## config.mk

```make
export PLATFORM = ihp-sg13g2
export DESIGN_NAME = xoodyak_op_sequencer
export DESIGN_NICKNAME = d
export VERILOG_FILES = /design/src/rtl/xoodyak_op_sequencer.sv
export SDC_FILE = /design/constraint.sdc
export NUM_CORES = 1
export LEC_CHECK = 0
export BUFFER_PORTS_ARGS = -buffer_cell sg13g2_buf_2
export CAP_MARGIN = 15
export CORE_MARGIN = 25
export CORE_UTILIZATION = 40
export DETAILED_ROUTE_END_ITERATION = 6
export PLACE_DENSITY = 0.68
export SLEW_MARGIN = 10
export SYNTH_ARGS = -nofsm -noshare
export SYNTH_HDL_FRONTEND = slang
export SYNTH_SLANG_ARGS = --single-unit
export TNS_END_PERCENT = 20
```

## constraint.sdc

```tcl
create_clock -name eph1 -period 1.2 [get_ports eph1]
set_clock_uncertainty 0.15 [all_clocks]
set_input_delay 0.3 -clock eph1 [delete_from_list [all_inputs] [get_ports eph1]]
set_output_delay 0.3 -clock eph1 [all_outputs]
set_load 0.01 [all_outputs]
```

## src/rtl/xoodyak_op_sequencer.sv

```systemverilog
// Job-level controller for xoodyak_build: walks one AEAD job through
// INIT, NONCE, ASSOC, CRYPT, optional RATCHET and SQUEEZE, with a per-step watchdog.
module xoodyak_op_sequencer #(
  parameter int CNT_W   = 8,
  parameter int TIMEOUT = 64
) (
  input  logic             eph1,
  input  logic             reset_n,
  input  logic             job_valid,
  output logic             job_ready,
  input  logic             job_decrypt,
  input  logic             job_ratchet,
  input  logic [CNT_W-1:0] job_ad_blocks,
  input  logic [CNT_W-1:0] job_txt_blocks,
  input  logic [127:0]     job_tag,
  output logic             core_start,
  output logic [3:0]       core_opmode,
  input  logic             core_finished,
  input  logic [191:0]     core_textout,
  input  logic             txt_in_valid,
  output logic             txt_in_ready,
  output logic             txt_out_valid,
  output logic [191:0]     txt_out,
  output logic [127:0]     tag_out,
  output logic             job_done,
  output logic             tag_ok,
  output logic             err_timeout
);

  localparam int              WD_W    = $clog2(TIMEOUT + 1);
  localparam logic [WD_W-1:0] WD_LAST = WD_W'(TIMEOUT - 1);

  localparam logic [2:0] OP_INIT    = 3'd1;
  localparam logic [2:0] OP_NONCE   = 3'd2;
  localparam logic [2:0] OP_ASSOC   = 3'd3;
  localparam logic [2:0] OP_ENC     = 3'd4;
  localparam logic [2:0] OP_DEC     = 3'd5;
  localparam logic [2:0] OP_SQUEEZE = 3'd6;
  localparam logic [2:0] OP_RATCHET = 3'd7;

  typedef enum logic [1:0] {S_IDLE, S_ISSUE, S_WAIT, S_DONE} state_t;

  state_t           state_q, state_d;
  logic [2:0]       op_q, op_d;
  logic             cont_q, cont_d;
  logic [CNT_W-1:0] ad_q, ad_d;
  logic [CNT_W-1:0] txt_q, txt_d;
  logic [WD_W-1:0]  wd_q, wd_d;
  logic             dec_q, rat_q;
  logic             err_q, err_d;
  logic             ok_q, ok_d;
  logic             out_vld_q, out_vld_d;
  logic [191:0]     txt_out_q;
  logic [127:0]     tag_out_q;
  logic [127:0]     tag_q;
  logic             accept, cap_txt, cap_tag, is_crypt;

  function automatic logic [2:0] crypt_op(input logic dec);
    return dec ? OP_DEC : OP_ENC;
  endfunction

  function automatic logic [2:0] tail_op(input logic rat);
    return rat ? OP_RATCHET : OP_SQUEEZE;
  endfunction

  always_comb begin
    state_d      = state_q;
    op_d         = op_q;
    cont_d       = cont_q;
    ad_d         = ad_q;
    txt_d        = txt_q;
    wd_d         = wd_q;
    err_d        = err_q;
    ok_d         = ok_q;
    out_vld_d    = 1'b0;
    accept       = 1'b0;
    cap_txt      = 1'b0;
    cap_tag      = 1'b0;
    is_crypt     = (op_q == OP_ENC) || (op_q == OP_DEC);
    job_ready    = 1'b0;
    core_start   = 1'b0;
    txt_in_ready = 1'b0;
    core_opmode  = 4'h0;
    job_done     = 1'b0;
    tag_ok       = 1'b0;
    err_timeout  = 1'b0;

    case (state_q)
      S_IDLE: begin
        job_ready = 1'b1;
        if (job_valid) begin
          accept  = 1'b1;
          state_d = S_ISSUE;
          op_d    = OP_INIT;
          cont_d  = 1'b0;
          ad_d    = job_ad_blocks;
          txt_d   = job_txt_blocks;
          err_d   = 1'b0;
          ok_d    = 1'b0;
        end
      end
      S_ISSUE: begin
        core_opmode = {cont_q, op_q};
        wd_d        = '0;
        // A CRYPT step consumes one input block, so it waits for one to exist.
        if (!is_crypt || txt_in_valid) begin
          core_start   = 1'b1;
          txt_in_ready = is_crypt;
          state_d      = S_WAIT;
        end
      end
      S_WAIT: begin
        core_opmode = {cont_q, op_q};
        wd_d        = wd_q + WD_W'(1);
        if (core_finished) begin
          state_d = S_ISSUE;
          cont_d  = 1'b0;
          case (op_q)
            OP_INIT:  op_d = OP_NONCE;
            OP_NONCE: op_d = OP_ASSOC;
            OP_ASSOC: begin
              // A count of 0 behaves like 1: one empty-AD absorb.
              if (ad_q > CNT_W'(1)) begin
                ad_d   = ad_q - CNT_W'(1);
                cont_d = 1'b1;
              end else if (txt_q != '0) begin
                op_d = crypt_op(dec_q);
              end else begin
                op_d = tail_op(rat_q);
              end
            end
            OP_ENC, OP_DEC: begin
              out_vld_d = 1'b1;
              cap_txt   = 1'b1;
              if (txt_q > CNT_W'(1)) begin
                txt_d  = txt_q - CNT_W'(1);
                cont_d = 1'b1;
              end else begin
                op_d = tail_op(rat_q);
              end
            end
            OP_RATCHET: op_d = OP_SQUEEZE;
            default: begin
              cap_tag = 1'b1;
              ok_d    = !dec_q || (core_textout[127:0] == tag_q);
              state_d = S_DONE;
            end
          endcase
        end else if (wd_q == WD_LAST) begin
          state_d = S_DONE;
          err_d   = 1'b1;
          ok_d    = 1'b0;
        end
      end
      S_DONE: begin
        job_done    = 1'b1;
        tag_ok      = ok_q;
        err_timeout = err_q;
        state_d     = S_IDLE;
      end
      default: state_d = S_IDLE;
    endcase
  end

  always_ff @(posedge eph1 or negedge reset_n) begin
    if (!reset_n) begin
      state_q   <= S_IDLE;
      op_q      <= '0;
      cont_q    <= 1'b0;
      ad_q      <= '0;
      txt_q     <= '0;
      wd_q      <= '0;
      dec_q     <= 1'b0;
      rat_q     <= 1'b0;
      err_q     <= 1'b0;
      ok_q      <= 1'b0;
      out_vld_q <= 1'b0;
      txt_out_q <= '0;
      tag_out_q <= '0;
    end else begin
      state_q   <= state_d;
      op_q      <= op_d;
      cont_q    <= cont_d;
      ad_q      <= ad_d;
      txt_q     <= txt_d;
      wd_q      <= wd_d;
      err_q     <= err_d;
      ok_q      <= ok_d;
      out_vld_q <= out_vld_d;
      if (accept) begin
        dec_q <= job_decrypt;
        rat_q <= job_ratchet;
      end
      if (cap_txt) txt_out_q <= core_textout;
      if (cap_tag) tag_out_q <= core_textout[127:0];
    end
  end

  // Expected tag is pure data; it is only read after a job has been accepted.
  always_ff @(posedge eph1) begin
    if (accept) tag_q <= job_tag;
  end

  assign txt_out_valid = out_vld_q;
  assign txt_out       = txt_out_q;
  assign tag_out       = tag_out_q;

endmodule

```

Word level (Yosys, flattened, before mapping)
Cells that the tools add are included.
- register bits: 482
- bits in latches: 0
- output and inout port bits: 331
- bits in writable memories: 0
- memories: 0
- bits in read-only memories: 0
- multiplexer cells: 56
- multiply operators: 0
- order comparisons: 2
- divide/modulo/power cells: 0
- add/sub/neg operators: 3
- reduce and logical (&&, ||, !) cells: 19
- shifts and indexed selects: 0
- bitwise operators: 0
- equality and inequality tests: 25
- operator list (kind ; count):
    $eq 128x128->1 ; 1
    $mux 8 ; 8
    $pmux 8 s2 ; 2
    $mux 1 ; 27
    $ne 2x2->1 const B ; 9
    $gt 8x1->1 const B ; 2
    $sub 8x1->8 const B ; 2
    $pmux 3 s5 ; 1
    $pmux 7 s2 ; 1
    $mux 2 ; 6
    $mux 3 ; 4
    $ne 3x3->1 const B ; 4
    $reduce_and 5->1 ; 2
    $eq 3x3->1 const B ; 3
    $pmux 1 s2 ; 4
    $pmux 2 s4 ; 1
    $reduce_and 4->1 ; 2
    $reduce_bool 8->1 ; 1
    $add 7x1->7 const B ; 1
    $eq 7x6->1 const B ; 1
    $eq 3x2->1 const B ; 2
    $ne 6x6->1 const B ; 1
    $pmux 3 s2 ; 1
    $reduce_and 3->1 ; 2
    other kinds (11) ; 17

Logic depth before layout (Yosys ltp)
Gate-level depths: netlist of the first run.
- depth in word-level cells: 6
- mapped depth: 10

Least setup slack after synthesis of the first run
OpenSTA, ideal clock, no wires.
- path kind: reg2reg
- start point: reg state_q[1]
- end point: reg txt_out_q[0], in the netlist txt_out[0]
- arrival time: 1.064 ns
- buffers on the path: 5
- cell stages (with the launch flop): 10
- clock period less this slack: 1.336 ns
- slack: -0.136 ns
- cell sequence: dfrbpq_1 -> buf_8 -> nor2b_2 -> buf_8 -> nand2_2 -> nor2_1 -> buf_8 -> buf_16 -> buf_8 -> mux2_1
- longest elaborated chain between the ends: 2
- RTL lines (item ; line ; RTL):
    start: declaration ; 43 ; state_t state_q, state_d;
    start signal: assignment ; 181 ; state_q <= state_d;
    $eq 2x2->1 ; 88 ; case (state_q)
    $mux 1 ; 88 ;
    end signal: assignment ; 194 ; if (cap_txt) txt_out_q <= core_textout;
    end: declaration ; 53 ; logic [191:0] txt_out_q;
No other way between the ends.
A chain may end at the register's enable or synchronous reset.

Worst setup path in the final report of the first run
- start point: reg op_q[2]
- end point: reg txt_out_q[154], in the netlist txt_out[154]
- longest elaborated chain between the ends: 5
- elaborated cells on any way between the ends: 6
- those cells by class: 2 x eq/ne; 3 x mux; 1 x reduce/logical
- RTL lines (item ; line ; RTL):
    start: declaration ; 44 ; logic [2:0] op_q, op_d;
    start signal: assignment ; 182 ; op_q <= op_d;
    $eq 3x3->1 ; 118 ; case (op_q)
    $reduce_or 2->1 * ; - ;
    $mux 1 * ; 118 ;
    $mux 1 * ; 115 ; if (core_finished) begin
    $mux 1 * ; 88 ;
Mark *: on every way between the ends. The rest lies on a longest branch, timed or not.

==> results of run 1 <==
## power breakdown
part	switching (mW)	internal, mW	total, mW
logic	7.77	10.1	17.9
clock network	4.99	9.92	14.9
registers	2.81	31.3	34.1
total	15.6	51.3	66.9
## state kept, by name, summed over array words and instances (netlist names)
| register | flops |
|---|---|
| cont_q | 1 |
| rat_q | 1 |
| txt_out_valid | 1 |
| dec_q | 1 |
| wd_q | 7 |
| tag_q | 128 |
| op_q | 3 |
| ok_q | 1 |
| tag_out | 128 |
| err_q | 1 |
| ad_q | 8 |
| txt_out | 192 |
| state_q | 2 |
| txt_q | 8 |
## stage by stage
step / cell area [µm²] / worst slack [ns] / util, % / power [mW] / setup TNS, ns
5_1_grt: 57900 / -0.442 / 62.7 / 69.1 / -119.98
2_1_floorplan: 38500 / -0.0992 / - / 41.0 / -28.25
3_5_place_dp: 48600 / -0.652 / 52.6 / 49.7 / -71.00
3_3_place_gp: 48600 / -0.635 / 52.6 / 49.2 / -67.02
4_1_cts: 56300 / -0.362 / 61.0 / 65.8 / -42.36
6_report: 57900 / -0.345 / 62.7 / 66.9 / -84.53
## routing by layer
| layer | share of wire (%) | global-route usage [%] | vias up | routed length [µm] |
|---|---|---|---|---|
| Metal5 | 0.096 | 0.0134 | - | 115 |
| Metal4 | 1.9 | 0.0963 | 8 | 2250 |
| Metal3 | 53 | 22.6 | 407 | 63400 |
| Metal2 | 45 | 23.9 | 7915 | 54000 |
| Metal1 | - | - | 8349 | - |
## Yosys cell counts, types with 3 or more instances
library cell | number | area, µm²
a22oi_1 | 16 | 174
nor2_1 | 13 | 94.3
buf_1 | 14 | 102
dfrbpq_1 | 482 | 23600
or2_1 | 4 | 36.3
nor2_2 | 3 | 32.7
nand3_1 | 11 | 99.8
xor2_1 | 98 | 1420
nor4_1 | 29 | 316
inv_1 | 26 | 142
nand2b_1 | 14 | 127
xnor2_1 | 24 | 348
and2_1 | 15 | 136
buf_4 | 5 | 72.6
nor2b_1 | 5 | 45.4
a21oi_1 | 23 | 209
nand3b_1 | 5 | 63.5
nand4_1 | 15 | 163
nor3_1 | 7 | 63.5
o21ai_1 | 53 | 481
buf_8 | 41 | 967
buf_2 | 15 | 136
nand2_1 | 22 | 160
mux2_1 | 451 | 8180
## cells by family after synthesis
logic type      after synthesis  share of synthesized area [%]
mux                         451                           21.8
buf+inv                     103                           4.03
other cells                   1                         0.0194
simple gates                153                           3.96
xor+xnor                    122                           4.73
flops                       482                           63.0
compound gates               95                           2.41
## critical path, delay by kind of cell, from the launching register on
family	cells	cell delay (ns)
buffers and inverters	9	0.75
DFF	1	0.19
muxes	1	0.18
and+or+nand+nor	2	0.14
## how the worst max path moves through the flow
| stage | startpoint | endpoint | slack (ns) | cells past startpoint |
|---|---|---|---|---|
| after floorplan | state_q[1] | txt_out[0] | -0.1 | 9 |
| after detailed placement | core_textout[85] | ok_q | -0.65 | 7 |
| final | op_q[2] | txt_out[154] | -0.34 | 12 |
| after global placement | core_textout[85] | ok_q | -0.64 | 7 |
| after CTS | op_q[2] | txt_in_ready | -0.36 | 7 |
| after global routing | op_q[2] | txt_out[107] | -0.44 | 12 |
## timing repair
item	CTS	global route
setup buffers	34	20
endpoints found under the setup margin	456	476
pin swaps	21	17
hold endpoints to repair	175	17
hold buffers	171	17
resized for setup	104	108
## layout make-up
cell class	count	share of cell area (%)
Timing Repair Buffer	1413	29.2
Sequential cell	482	40.8
Inverter	26	0.257
Clock buffer	82	6.42
Tie cell	128	1.60
Multi-Input combinational cell	821	21.7
==> impl_metrics.toml, run 1 <==
[synth]
ys_types = 36
yosysWarnings = 1
ys_seq_elements = 482
syn-instance-count = 1407
synth_seq_area_share_pct = 63.0
syn_area_mm2 = 0.0375
synthFlopType = "dfrbpq_1"
avgSynthCellArea_um2 = 26.6

[grt]
grt_max_degree = 17
antenna_found_initial = 0
grt_pass1_vias = 18000
grt-ovfl-total = 0
grt_use_total_pct = 11.7
grt_pass1_wl_um = 161000

[finish]
diodes = 0
syn_to_final_growth_pct = 54.6
fill_cells = 4065
regArea_mm2 = 0.0237
drive_gt1_share_pct = 35.1
instances_no_fill = 2952
multi_input_area_mm2 = 0.0126
layout.nets = 3293
layout_common_cells = "buf_2, dfrbpq_1, mux2_1, buf_1, dlygate4sd3_1"
layout_commonest_cell = "buf_2"

[route]
routed_wl_um = 120000
wire_per_inst_um = 40.6
first_pass_iters = 5
drc = 0
drtIter0Drc = 870
vias = 16700
ant_nets = 0
viasPerCell = 5.65

[floorplan]
row_count = 80
dieWidth_um = 356
initial_core_util_pct = 40.6
taps = 0
dieArea_mm2 = 0.127
io_pins = 674
fp.coreArea_mm2 = 0.0923
die_y_um = 356

[timing]
fmax_mhz = 647
slew_violations = 0
final-hold-violation-count = 0
slew_headroom_pct = 87.3
fanout_violations = 1
fin_ws_ns = -0.345
rsz0062_at_grt = "yes"
min_period_ns = 1.54
holdWs_ns = 0.0462
worst_pin_slew_ns = 0.319
min_period_over_period_pct = 129
setup_viol_count_final = 352

[setup_path]
r2r-end = "txt_out[154]"
required_ns = 1.26
arrival_ns = 1.60
critical_path_class = "register to register"
cp-start-kind = "register"
end_kind = "register"
critPathMaxFanout = 8
r2r_setup_slack_ns = -0.34
r2r_start = "op_q[2]"
r2r_cells = 12
cpMaxStageDelayCell = "dfrbpq_2"
cp_slowest_stage_delay_ns = 0.19
path_cells = "buf_8, nand2b_2, buf_1, buf_1, buf_1, buf_2, nor2_2, buf_2, buf_16, buf_8, buf_8, mux2_1"

[power_and_ir_drop]
power.density_mw_per_mm2 = 1150
peakVddDrop_v = 0.0162
p_leak_nw = 2790

[clock_tree]
clk_path_buf_depth = 3
clk_pin_slew_ns = 0.03
clkLatencyLatePin_ns = 0.33
cts_root_buffer = "buf_16"
cts_max_level = 4
cts_made_buffers = 78
clock_sinks = 482
tritoncts = "done"

[placed_design]
hpwl_um = 91700
routabilityCongestion = 0.651
port_buffers = 673
dp.cells = 2629

[hold_path]
hold_start = "job_tag[63]"
hp-class = "primary input to register"
holdPathEnd = "tag_q[63]"
min_path_cells = 2

[status]
run_status = "finished with violations"
violations = "fanout limit, setup timing"

[run]
cap_violations = 0
(Power assumes the default switching activity.)
==> run 2: changes to the inputs <==
BUFFER_PORTS_ARGS = not set   (was -buffer_cell sg13g2_buf_2)
DONT_BUFFER_PORTS = 1   (was not set)
PLACE_DENSITY = not set   (was 0.68)
clock period = 1.66 ns   (was 1.2 ns; I/O delays follow)
==> run 2 against run 1 <==
Clock power shrank 27%. Final area shrank 18%. Largest power group unchanged. Maximum frequency shrank 3.4%. Non-clock buffer count shrank 966. Total power shrank 34%. Die area is the same. Routed wire length shrank 9.1%. The flow finishes with violations (fanout limit). Worst hold slack gained 0.028 ns. Sequential share of layout area grew 9.1 points. Critical path type unchanged. Combinational power shrank 63%. Setup slack gained 0.41 ns.
==> impl_metrics.toml, run 2 (same netlist as run 1, synthesis figures left out) <==
[grt]
antenna_found_initial = 0
grt_pass1_vias = 13000
grt_use_metal2_pct = 18.2
grt_use_total_pct = 9.79
grt_pass1_wl_um = 131000
grt-ovfl-total = 0
grt_busiest_layer = "Metal3"
gr-usage-metal3_pct = 20.5
grt_use_metal4_pct = 0.0631
grt_max_degree = 355

[setup_path]
required_ns = 1.75
critPathMaxFanout = 8
r2r_start = "state_q[1]"
critical_path_class = "register to register"
cp-start-kind = "register"
r2r_setup_slack_ns = 0.06
r2r-end = "txt_out[151]"
r2r_cells = 8
end_kind = "register"
arrival_ns = 1.69

[finish]
syn_to_final_growth_pct = 26.3
instances_no_fill = 1986
layout_commonest_cell = "dfrbpq_1"
layout_common_cells = "dfrbpq_1, mux2_1, dlygate4sd3_1, tiehi, xor2_1"
drive_gt1_share_pct = 9.21
largest_reg_flops = 192
diodes = 0
layout.nets = 2327
fin_area_mm2 = 0.0473

[hold_path]
hp-class = "primary input to async pin"

[floorplan]
row_count = 80
dieWidth_um = 356
die_y_um = 356
dieArea_mm2 = 0.127
initial_core_util_pct = 40.6
io_pins = 674
taps = 0
fp.coreArea_mm2 = 0.0923

[placed_design]
hpwl_um = 77900
pre_cts_slack_ns = -0.514
routabilityCongestion = 0.675
place_area_mm2 = 0.0384
dp.cells = 1595
port_buffers = 0

[timing]
fin_ws_ns = 0.0615
slew_headroom_pct = 73.6
min_period_ns = 1.60
fanout_violations = 1
final-hold-violation-count = 0
setup_viol_count_final = 0
rsz0062_at_grt = "yes"
min_period_over_period_pct = 96.3
slew_violations = 0
tns_ns = 0
worst_pin_slew_ns = 0.661
fmax_mhz = 626
holdWs_ns = 0.0744

[run]
cap_violations = 0

[power_and_ir_drop]
p_leak_nw = 3280
power.density_mw_per_mm2 = 928
peakVddDrop_v = 0.0108

[status]
violations = "fanout limit"
run_status = "finished with violations"

[clock_tree]
clk_path_buf_depth = 3
clk_pin_slew_ns = 0.03
clkLatencyLatePin_ns = 0.37
tritoncts = "done"
cts_root_buffer = "buf_16"
clock_sinks = 482
cts_max_level = 4
cts_made_buffers = 78

[route]
viasPerCell = 6.69
wire_per_inst_um = 54.8
ant_nets = 0
routed_wl_um = 109000
drtIter0Drc = 922
drc = 0
first_pass_iters = 5
vias = 13300
[run 2: cell types whose count changed in the layout (fill, tap and decap cells not counted), moves of 3 or more]
cell           delta
a21oi_1           +7
a21oi_2           -7
buf_1           -270
buf_16           -56
buf_2           -679
buf_4            -18
buf_8            -64
dfrbpq_1         +18
dfrbpq_2         -18
dlygate4sd3_1   +121
nor2_1            +3
nor2_2            -3
nor4_1            +7
nor4_2            -7
[run 2: metal layers]
| layer | share of wire (%) | wire length [µm] |
|---|---|---|
| Metal5 | 0.089 | 97 |
| Metal4 | 1.7 | 1830 |
| Metal3 | 57 | 61800 |
| Metal2 | 41 | 45100 |
[run 2: worst max-delay path by stage]
stage | start | endpoint | slack, ns | cells past startpoint
5_1_grt | reset_n | ad_q[2] | -0.36 | 0
3_3_place_gp | core_textout[91] | ok_q | -0.49 | 9
4_1_cts | tag_q[50] | ok_q | -0.08 | 9
2_1_floorplan | core_finished | txt_out[0] | 0.26 | 7
6_report | state_q[1] | txt_out[151] | 0.06 | 8
3_5_place_dp | core_textout[91] | ok_q | -0.51 | 9
[run 2: power by group]
part,internal (mW),switching (mW),total (mW)
combinational,4.13,2.58,6.71
clock,7.18,3.70,10.9
sequential,22.6,3.70,26.3
[run 2: cell type report]
type                    instances  area (µm²)
repair buffers                447        6460
multi-input cells             821       12400
tie cells                     128         929
flip-flops and latches        482       23600
fillers                      4521       45000
clock buffers                  82        3720
inverters                      26         143
[run 2: timing repair]
action | CTS | global route
resized for setup | 11 | 15
gates cloned | 0 | 0
setup buffers | 1 | 1
endpoints found under the hold margin | 81 | 334
setup endpoints to repair | 44 | 16
hold buffers | 70 | 239
pin swaps | 6 | 10
[run 2: worst max-delay path, stage by stage (launching register included)]
cell and delay [ns]:
dfrbpq_2 0.21, nor2b_2 0.13, nand2_2 0.09, nor2_2 0.11, buf_4 0.17, buf_8 0.10
buf_2 0.07, buf_1 0.24, mux2_1 0.25
[run 2: through the flow]
stage	power, mW	util [%]
3_3_place_gp	32.0	41.6
6_report	43.9	51.3
5_1_grt	45.4	51.3
2_1_floorplan	29.6	-
4_1_cts	43.1	47.0
3_5_place_dp	32.2	41.6
==> run 3: changes to the inputs <==
ABC_CLOCK_PERIOD_IN_PS = 1660   (was not set)
CORE_MARGIN = 17   (was 25)
PLACE_DENSITY = 0.54   (was not set)
==> run 3 against run 2 <==
The flow still finishes with violations (fanout limit). Sequential power is 2% lower. Register-to-register slack better by 0.02 ns. Die area is 8.8% lower. Worst hold slack worse by 0.014 ns. Clock power hardly changed. Count of clock-buffer cells in the layout stayed put. Sequential share of layout area is 0.80 points higher.
==> impl_metrics.toml, run 3 (same netlist as run 1, synthesis figures left out) <==
[setup_path]
path_cells = "buf_8, inv_2, nand2_2, nand2b_2, buf_2, inv_2"
cpMaxStageDelayCell = "dfrbpq_2"
critical_path_class = "register to primary output"
arrival_ns = 1.04
crit_path_frequent_cell = "inv_2"
critPathMaxFanout = 8
critPathTopFamily = "buffers and inverters"
cp_slowest_stage_delay_ns = 0.20
required_ns = 1.09
path_buf_inv = 4
cp-start-kind = "register"
end_kind = "primary output"

[floorplan]
fp.coreArea_mm2 = 0.0925
dieWidth_um = 340
taps = 0
row_count = 80
dieArea_mm2 = 0.116
die_y_um = 340
initial_core_util_pct = 40.5
io_pins = 674

[clock_tree]
clkLatencyLatePin_ns = 0.33
tritoncts = "done"
clk_path_buf_depth = 3
clk_pin_slew_ns = 0.02
clock_sinks = 482
cts_max_level = 4
cts_made_buffers = 78
cts_root_buffer = "buf_16"

[timing]
worst_pin_slew_ns = 0.786
min_period_ns = 1.60
fmax_mhz = 624
setup_viol_count_final = 0
slew_violations = 0
rsz0062_at_grt = "yes"
final-hold-violation-count = 0
holdWs_ns = 0.0609
fanout_violations = 3
min_period_over_period_pct = 96.6
slew_headroom_pct = 68.7
tns_ns = 0

[grt]
grt-ovfl-total = 0
grt_use_total_pct = 9.94
grt_pass1_wl_um = 123000
grt_pass1_vias = 12600
grt_max_degree = 355
antenna_found_initial = 1

[route]
viasPerCell = 6.58
vias = 12700
drc = 0
top_layer = "Metal5"
first_pass_iters = 5
wl_metal4_um = 1500
wl_metal2_um = 47200
wire_per_inst_um = 49.8
ant_nets = 0
drtIter0Drc = 682
wl_metal3_um = 47500
routed_wl_um = 96300

[finish]
layout_common_cells = "dfrbpq_1, mux2_1, dlygate4sd3_1, tiehi, xor2_1"
fill_cells = 4689
layout.nets = 2269
instances_no_fill = 1932
layout_commonest_cell = "dfrbpq_1"
drive_gt1_share_pct = 8.87
final_util_pct = 50.4
largest_reg_flops = 192
syn_to_final_growth_pct = 24.3

[power_and_ir_drop]
switchingPower_mw = 9.43
seqPwrFrac_pct = 59.8
p_leak_nw = 3300
peakVddDrop_v = 0.00910
switching_share_pct = 21.8
p_total_mw = 43.3
internal_power_mw = 33.8
comb_power_share_pct = 15.4
clkPwrFrac_pct = 24.9
power.density_mw_per_mm2 = 929

[run]
cap_violations = 0

[placed_design]
routabilityCongestion = 0.605
dp.cells = 1583
hpwl_um = 72400
port_buffers = 0

[status]
run_status = "finished with violations"
violations = "fanout limit"

[hold_path]
hp-class = "primary input to register"
-- run 3: cell count changes in the layout (fill, tap and decap cells not counted), sizes merged --
cell,before,now
dlygate4sd3,309,257
buf,220,214
antennanp,0,4
-- run 3: final timing paths --
check | from | cells after the start | slack (ns) | to
setup reg to reg | tag_q[86] | 6 | 0.08 | ok_q
max in group asynchronous | reset_n | 1 | 0.58 | txt_out[81]
hold reg to reg | cont_q | 2 | 0.14 | cont_q
min in group asynchronous | reset_n | 1 | 0.34 | txt_out[66]
hold / removal | core_textout[187] | 1 | 0.06 | txt_out[187]
setup / recovery | state_q[1] | 6 | 0.06 | core_start
-- run 3: timing repair --
action | CTS | global route
endpoints found under the hold margin | 11 | 341
gates resized for setup | 13 | 6
setup endpoints to repair | 7 | 262
cloned | 0 | 1
hold buffers | 9 | 248
pin swaps | 7 | 0
setup buffers | 4 | 0
-- run 3: cell type report --
cell class / instances / area, µm² / area share (%)
Antenna cell: 4 / 21.8 / 0.0468
Clock buffer: 82 / 3720 / 7.99
Inverter: 26 / 145 / 0.312
Multi-Input combinational cell: 821 / 12400 / 26.6
Sequential cell: 482 / 23600 / 50.7
Tie cell: 128 / 929 / 2.00
Timing Repair Buffer: 389 / 5740 / 12.3
-- run 3: power groups by stage --
stage	sequential (mW)	combinational, mW	clock, mW
after floorplan	24.6	4.99	0
final	25.9	6.64	10.8
after CTS	25.9	6.14	10.8
after global routing	26.3	7.31	11.3
after detailed placement	26.0	6.05	0
after global placement	26.0	5.93	0
-- run 3: per-stage QoR --
stage / worst slack (ns) / instance area (µm²)
4_1_cts: 0.00743 / 42400
2_1_floorplan: 0.264 / 38400
5_1_grt: -0.265 / 46600
3_5_place_dp: -0.304 / 38400
6_report: 0.0568 / 46600
3_3_place_gp: -0.251 / 38400
-- run 3: routing by layer --
metal	GRT usage [%]	vias up
Metal1	-	6274
Metal2	22.1	6228
Metal3	18.0	212
Metal4	0.00364	4
Metal5	0	-
